[src/rtl/uart_byte_tx.sv]
// rtl/uart_byte_tx.sv - 8N1 UART transmitter fed by a small byte FIFO
// Bytes queue in a circular buffer; the FSM pops one per frame, back-to-back when more are waiting.
module uart_byte_tx #(
  parameter int CLKS_PER_BIT = 260,
  parameter int DEPTH        = 4
) (
  input  logic                     clk,
  input  logic                     reset,
  input  logic [7:0]               tx_data,
  input  logic                     tx_valid,
  output logic                     tx_ready,
  output logic                     uart_tx,
  output logic                     busy,
  output logic [$clog2(DEPTH):0]   fifo_count
);

  localparam int AW = $clog2(DEPTH);
  localparam int CW = AW + 1;
  localparam int BW = $clog2(CLKS_PER_BIT);
  localparam logic [BW-1:0] BAUD_LAST = BW'(CLKS_PER_BIT - 1);
  localparam logic [CW-1:0] FULL      = CW'(DEPTH);

  typedef enum logic [1:0] {
    S_IDLE,
    S_START,
    S_DATA,
    S_STOP
  } state_t;

  state_t          r_state;
  logic [7:0]      r_mem [DEPTH];
  logic [AW-1:0]   r_wr_ptr;
  logic [AW-1:0]   r_rd_ptr;
  logic [CW-1:0]   r_count;
  logic            r_tx_ready;
  logic [BW-1:0]   r_baud;
  logic [2:0]      r_bit_idx;
  logic [7:0]      r_shift;
  logic            r_uart_tx;

  logic            w_push;
  logic            w_pop;
  logic            w_baud_done;
  logic [CW-1:0]   w_count_next;

  assign w_push      = tx_valid & r_tx_ready;
  assign w_baud_done = (r_baud == BAUD_LAST);
  // A pop happens from IDLE, or straight out of a finished stop bit so frames stay contiguous.
  assign w_pop       = (r_count != '0) &&
                       ((r_state == S_IDLE) || ((r_state == S_STOP) && w_baud_done));
  assign w_count_next = r_count + {{AW{1'b0}}, w_push} - {{AW{1'b0}}, w_pop};

  always_ff @(posedge clk) begin
    if (w_push) begin
      r_mem[r_wr_ptr] <= tx_data;
    end
  end

  // Ready is computed from next occupancy, so a same-cycle pop never lets a full FIFO accept.
  always_ff @(posedge clk) begin
    if (reset) begin
      r_wr_ptr   <= '0;
      r_rd_ptr   <= '0;
      r_count    <= '0;
      r_tx_ready <= 1'b1;
    end else begin
      if (w_push) begin
        r_wr_ptr <= r_wr_ptr + 1'b1;
      end
      if (w_pop) begin
        r_rd_ptr <= r_rd_ptr + 1'b1;
      end
      r_count    <= w_count_next;
      r_tx_ready <= (w_count_next != FULL);
    end
  end

  always_ff @(posedge clk) begin
    if (reset) begin
      r_state   <= S_IDLE;
      r_uart_tx <= 1'b1;
      r_baud    <= '0;
      r_bit_idx <= '0;
      r_shift   <= '0;
    end else begin
      case (r_state)
        S_IDLE: begin
          r_uart_tx <= 1'b1;
          if (w_pop) begin
            r_shift   <= r_mem[r_rd_ptr];
            r_uart_tx <= 1'b0;
            r_baud    <= '0;
            r_state   <= S_START;
          end
        end
        S_START: begin
          if (w_baud_done) begin
            r_uart_tx <= r_shift[0];
            r_bit_idx <= '0;
            r_baud    <= '0;
            r_state   <= S_DATA;
          end else begin
            r_baud <= r_baud + 1'b1;
          end
        end
        S_DATA: begin
          if (w_baud_done) begin
            r_baud <= '0;
            if (r_bit_idx == 3'd7) begin
              r_uart_tx <= 1'b1;
              r_state   <= S_STOP;
            end else begin
              r_bit_idx <= r_bit_idx + 1'b1;
              r_uart_tx <= r_shift[1];
              r_shift   <= {1'b0, r_shift[7:1]};
            end
          end else begin
            r_baud <= r_baud + 1'b1;
          end
        end
        S_STOP: begin
          if (w_baud_done) begin
            r_baud <= '0;
            if (w_pop) begin
              r_shift   <= r_mem[r_rd_ptr];
              r_uart_tx <= 1'b0;
              r_state   <= S_START;
            end else begin
              r_state <= S_IDLE;
            end
          end else begin
            r_baud <= r_baud + 1'b1;
          end
        end
        default: begin
          r_state   <= S_IDLE;
          r_uart_tx <= 1'b1;
        end
      endcase
    end
  end

  assign tx_ready   = r_tx_ready;
  assign uart_tx    = r_uart_tx;
  assign fifo_count = r_count;
  assign busy       = (r_state != S_IDLE) || (r_count != '0);

endmodule

[config.mk]
export PLATFORM = asap7
export DESIGN_NAME = uart_byte_tx
export DESIGN_NICKNAME = d
export VERILOG_FILES = /design/src/rtl/uart_byte_tx.sv
export SDC_FILE = /design/constraint.sdc
export NUM_CORES = 1
export LEC_CHECK = 0
export BUFFER_PORTS_ARGS = -buffer_cell BUFx4_ASAP7_75t_R
export CORE_ASPECT_RATIO = 1.4
export CORE_MARGIN = 1
export CORE_UTILIZATION = 55
export CORNER = BC
export DETAILED_ROUTE_END_ITERATION = 12
export HOLD_SLACK_MARGIN = 8.0
export PLACE_DENSITY = 0.77
export SYNTH_ARGS = -nofsm -noshare
export SYNTH_HDL_FRONTEND = slang
export SYNTH_SLANG_ARGS = --single-unit
[constraint.sdc]
# times in ps, capacitances in fF
create_clock -name clk -period 310 [get_ports clk]
set_clock_uncertainty 15 [all_clocks]
set_input_delay 31 -clock clk [delete_from_list [all_inputs] [get_ports clk]]
set_output_delay 31 -clock clk [all_outputs]
set_load 0.5 [all_outputs]
* Word level (Yosys, flattened, before mapping)
Memories as Yosys holds them, arrays and structs flattened. A register that Yosys moved wholly into a read port is not among the register bits.
Cells that the tools add are included.
Widths: inputs -> output; s select.
** Storage, ports and cells
- Register bits after elaboration :: 31
- Bits in writable memories :: 32
- Input bits :: 11
- Output and inout port bits :: 6
- Memories :: 1
** Memories
- r_mem :: words 4, bits a word 8, rd ports 1, clocked after Yosys merged registers in 1, write ports 1, RTL line 31 : logic [7:0] r_mem [DEPTH];
** Operators by class
- Add/subtract/negate cells :: 6
- Equality and inequality tests :: 13
- Multiplexer cells :: 30
- Bitwise logic cells :: 1
- Reductions and logical operators :: 14
** Operator list (number)
- $mux 8 :: 4
- $pmux 8 s3 :: 1
- $mux 9 :: 2
- $pmux 9 s2 :: 1
- $mux 2 :: 7
- $ne 2x2->1 const B :: 7
- $reduce_and 4->1 :: 3
- $add 9x1->9 const B :: 1
- $eq 9x9->1 const B :: 1
- $mux 1 :: 9
- $mux 3 :: 3
- $pmux 2 s4 :: 1
- $pmux 3 s2 :: 1
- $reduce_bool 3->1 :: 2
- $reduce_and 5->1 :: 1
- $add 2x1->2 const B :: 2
- $eq 2x2->1 const B :: 2
- $pmux 1 s4 :: 1
- $reduce_bool 2->1 :: 2
- $add 3x1->3 :: 1
- $add 3x1->3 const B :: 1
- $eq 3x3->1 const B :: 1
- $ne 3x3->1 const B :: 1
- $reduce_or 3->1 :: 1
- other kinds (6) :: 8

* Logic depth before layout (Yosys ltp)
- Depth after elaboration :: 7
- Mapped depth :: 12
- Mapped depth without buffers :: 11

* Least setup slack after synthesis
Ideal clock, no wire load.
- Path kind :: register to register
- From :: register r_baud[7]
- To :: register r_tx_ready (netlist: tx_ready)
- Library setup time :: 6.5 ps
- Data arrival time :: 298.5 ps
- Required time :: 288.5 ps
- Setup slack :: -10.0 ps
- Stages on the path, launching flop included :: 12
- Path buffers :: 0
- Clock period less this slack :: 320.0 ps
- Path through :: DFFHQNx1 AND2x4 AND5x2 AOI21x1 OR3x1 AOI21x1 FAx1 XNOR2x2 XNOR2x2 OR5x1 OA33x2 AND3x1
** Between the ends
- Longest elaborated chain between the ends :: 6
** RTL lines
- from (decl) :: RTL line 36 : logic [BW-1:0] r_baud;
- from (signal assigned) :: RTL line 103 : r_baud <= r_baud + 1'b1;
- from (signal assigned) :: RTL line 118 : r_baud <= r_baud + 1'b1;
- from (signal assigned) :: RTL line 132 : r_baud <= r_baud + 1'b1;
- $eq 9x9->1 :: RTL line 47 : assign w_baud_done = (r_baud == BAUD_LAST);
- $logic_and 1x1->1 :: RTL line 50 : ((r_state == S_IDLE) || ((r_state == S_STOP) && w_baud_done));
- $logic_or 1x1->1 :: RTL line 50
- $logic_and 1x1->1 :: RTL line 49 : assign w_pop = (r_count != '0) &&
- $sub 3x1->3 :: RTL line 51 : assign w_count_next = r_count + {{AW{1'b0}}, w_push} - {{AW{1'b0}}, w_pop};
- $ne 3x3->1 :: RTL line 74 : r_tx_ready <= (w_count_next != FULL);
- to (signal assigned) :: RTL line 74
- to (decl) :: RTL line 35 : logic r_tx_ready;
No other way between the ends.
A chain may end at the register's enable or synchronous reset.

* Final worst setup path
- From :: register r_baud[8]
- To :: register r_tx_ready (netlist: tx_ready)
The elaborated chain is that of the path after synthesis.

==> key figures <==
Clocking
  – TritonCTS buffer count: 9
  – Clock sink count: between 60 and 70
  – Clock buffer depth: 2
  – Reg clk slew, reported paths: 16 ps
  – Post-CTS Hold Buffers: 17
  – H-tree levels: 3
  – Post-CTS resize count: 0
  – Root buf cell: BUFx4
  – Post-CTS Setup Inserts: 0
  – CTS tree: built
  – Clock Latency Late Sink: 46 ps

Synthesis
  – YS warnings: 1
  – Post-Syn Area per Cell: 0.126 µm²
  – FF+latch count, synth: 65
  – Count of cell types in the netlist: 32
  – Syn nets: 407
  – Post-synthesis sequential area ratio: about two fifths
  – Synthesized cell area: roughly 50 µm²
  – Cell count after synthesis: ~400

Route
  – Vias: around 3500
  – DR pass1 iterations: 3
  – Final wirelength: about 840 µm
  – Drt first-iter violations: 87
  – DRT M2 WL: about 310 µm
  – Average wire per standard cell: 1.63 µm
  – DRC: 0
  – M3 wire length: 461 µm
  – Antenna Nets Post-Route: 0
  – Vias per cell: 6.77
  – DR WL M4: around 47 µm

Timing
  – Max Clk Rate: 3.34 GHz
  – Worst-Margin Slew: 115 ps
  – Setup Viol. Count Final: 0
  – Fin crit period: between 200 and 300 ps
  – Max-slew violations: 0
  – Worst rel slew slack: between 60% and 70%
  – WHS: between 9 and 10 ps
  – Total Neg Setup Slack: 0 ps
  – RSZ-0062 raised after global routing: false
  – Period utilisation layout: 96.6%
  – Final Hold Violating Endpoints: 0

Setup path
  – Worst-path fanout max: 5
  – Worst setup path category: flip-flop to flip-flop
  – Critical Path Start Type: flip-flop
  – Crit path to: tx_ready
  – Crit path arrival time: between 300 and 400 ps
  – Reg2reg path depth: 11
  – Setup crit start: r_baud[8]
  – CP required: 338 ps
  – R2R Setup Slk: 11 ps
  – Reg2reg end: tx_ready
  – Worst r2r src: r_baud[8]
  – CP endpoint kind: flip-flop

Global routing
  – All-layer global routing usage: 8.22%
  – First-pass GRT wire length: 1440 µm
  – Largest net degree at the start of global routing: 33
  – Gr ovfl total: 0
  – Vias in the first global route: 3341

Floorplanning
  – Initial core utilization: 56.0%
  – Rows: between 40 and 50
  – Core ar.: 88.5 µm²
  – I/O Pins: 17
  – Die area: between 100 and 150 µm²
  – Die Wd: around 10 µm
  – Die extent in y: 13.2 µm

Final layout
  – Final net count: 444
  – Area Overhead vs Synth: 12.8%
  – N_diodes: 0
  – Share of cells above drive strength 1: 36.9%
  – Fillers: approximately 500

Status
  – Outcome: finished, final reports clean

Pwr
  – P per Cell Area: 29200 nW/µm²
  – Leak: 34.8 nW
  – Worst IR drop on VDD: 0.00816 V

Placement
  – IO Port Bufs: 16
  – GP Congestion: around 0.57
  – DP HPWL: 590 µm

Hold path
  – Worst Hold Class: primary input to flip-flop

Flow run
  – Max_cap viols: 0
routing by layer:
layer / part of all wire (%) / vias up / track usage, %
M7: 0 / - / 0
M6: 0 / 0 / 0
M5: 2.7 / 0 / 3.28
M4: 5.6 / 22 / 1.83
M3: 55 / 153 / 18.2
M2: 37 / 1896 / 16.5
M1: - / 1437 / -
how the worst min path moves through the flow:
stage | startpoint | to | slack, ps | cells after the start
floorplan | tx_data[0] | r_mem[2][0] | 22 | 1
global placement | r_bit_idx[2] | r_bit_idx[2] | 24 | 1
detailed placement | r_bit_idx[2] | r_bit_idx[2] | 25 | 1
CTS | reset | r_baud[5] | 9 | 3
global route | reset | r_baud[1] | 10 | 3
finish | reset | r_baud[1] | 10 | 3
through the flow:
step | cells | util, % | instance area, µm² | setup WS [ps] | total power [mW]
after floorplan | 395 | - | 49.7 | 1.90 | 1.31
after global placement | 486 | 60.1 | 53.2 | 15.1 | 1.41
after detailed placement | 486 | 60.1 | 53.2 | 12.2 | 1.42
after CTS | 518 | 63.2 | 56.0 | 12.1 | 1.64
after global routing | 518 | 63.2 | 56.0 | 3.93 | 1.69
final | 518 | 63.2 | 56.0 | 10.6 | 1.64
Yosys cell counts:
cell type,instances,share of area (%)
OA33x2,1,0.29
BUFx6f,3,0.88
AO221x1,2,0.59
DFFHQNx1,65,38
OR4x1,8,1.6
OAI21x1,3,0.71
OA21x2,43,8.9
AOI21x1,7,1.6
AO21x1,23,4.1
AND5x2,2,1.2
AOI211x1,2,0.71
NAND2x2,1,0.29
AND5x1,3,0.71
INVx1,44,3.9
OR3x1,20,3.5
NOR3x1,2,0.65
XNOR2x2,3,0.97
AND4x1,3,0.62
FAx1,1,0.41
OA211x2,34,8.0
BUFx2,18,2.6
INVx3,1,0.15
BUFx3,4,0.71
NAND2x1,55,9.7
NOR2x1,20,3.5
INVx2,1,0.12
AO22x1,1,0.26
AOI221x1,1,0.41
AND3x1,12,2.1
OR5x1,5,1.2
AND2x2,6,1.1
AND2x4,1,0.29
sequential cells by signal, indices dropped and copies added, names as in the netlist, named ones only:
signal	flops
uart_tx	1
r_mem	32
r_shift	8
r_bit_idx	3
r_state	2
r_baud	9
r_rd_ptr	2
fifo_count	3
r_wr_ptr	2
tx_ready	1
cell type report:
| class | count | area [µm²] | area share (%) |
|---|---|---|---|
| timing repair buffer | 51 | 4.45 | 7.95 |
| inverter | 46 | 2.06 | 3.67 |
| clock inverter | 2 | 0.146 | 0.261 |
| multi-input combinational | 259 | 26.5 | 47.4 |
| clock buffer | 13 | 1.41 | 2.53 |
| sequential | 65 | 19.0 | 33.9 |
| tap | 82 | 2.39 | 4.27 |
power by group:
group	switching (mW)	internal, mW	total (mW)
logic	0.352	0.430	0.782
registers	0.0949	0.540	0.634
clock network	0.110	0.110	0.220
cell families after synthesis:
kind of cell	after synthesis	synth area share, %
AO/OA/AOI/OAI	117	25.5
XOR/XNOR	3	0.970
adder cells (fa/ha/maj)	1	0.412
buffers and inverters	71	8.38
flip-flops	65	38.2
AND/OR/NAND/NOR	138	26.5
worst max-delay path, cell delays in order (launching register included):
cell and delay (ps):
DFFHQNx1 39, INVx1 18, AND5x2 33, AOI21x1 9, OR3x1 29, AOI21x1 15, FAx1 16, XNOR2x2 25
XNOR2x2 30, OR5x1 27, OA33x2 28, AND3x1 12
layout by cell type, fill, tap and decap left out, drive strengths merged, types with 5 or more instances in the layout:
cell | Yosys | routed
AND2 | 7 | 7
AND3 | 12 | 12
AND5 | 5 | 5
AO21 | 23 | 23
AOI21 | 7 | 7
BUF | 25 | 64
DFFHQN | 65 | 65
INV | 46 | 48
NAND2 | 56 | 56
NOR2 | 20 | 20
OA21 | 43 | 43
OA211 | 34 | 34
OR3 | 20 | 20
OR4 | 8 | 8
OR5 | 5 | 5
No activity file was read; power rests on OpenSTA's default activity.
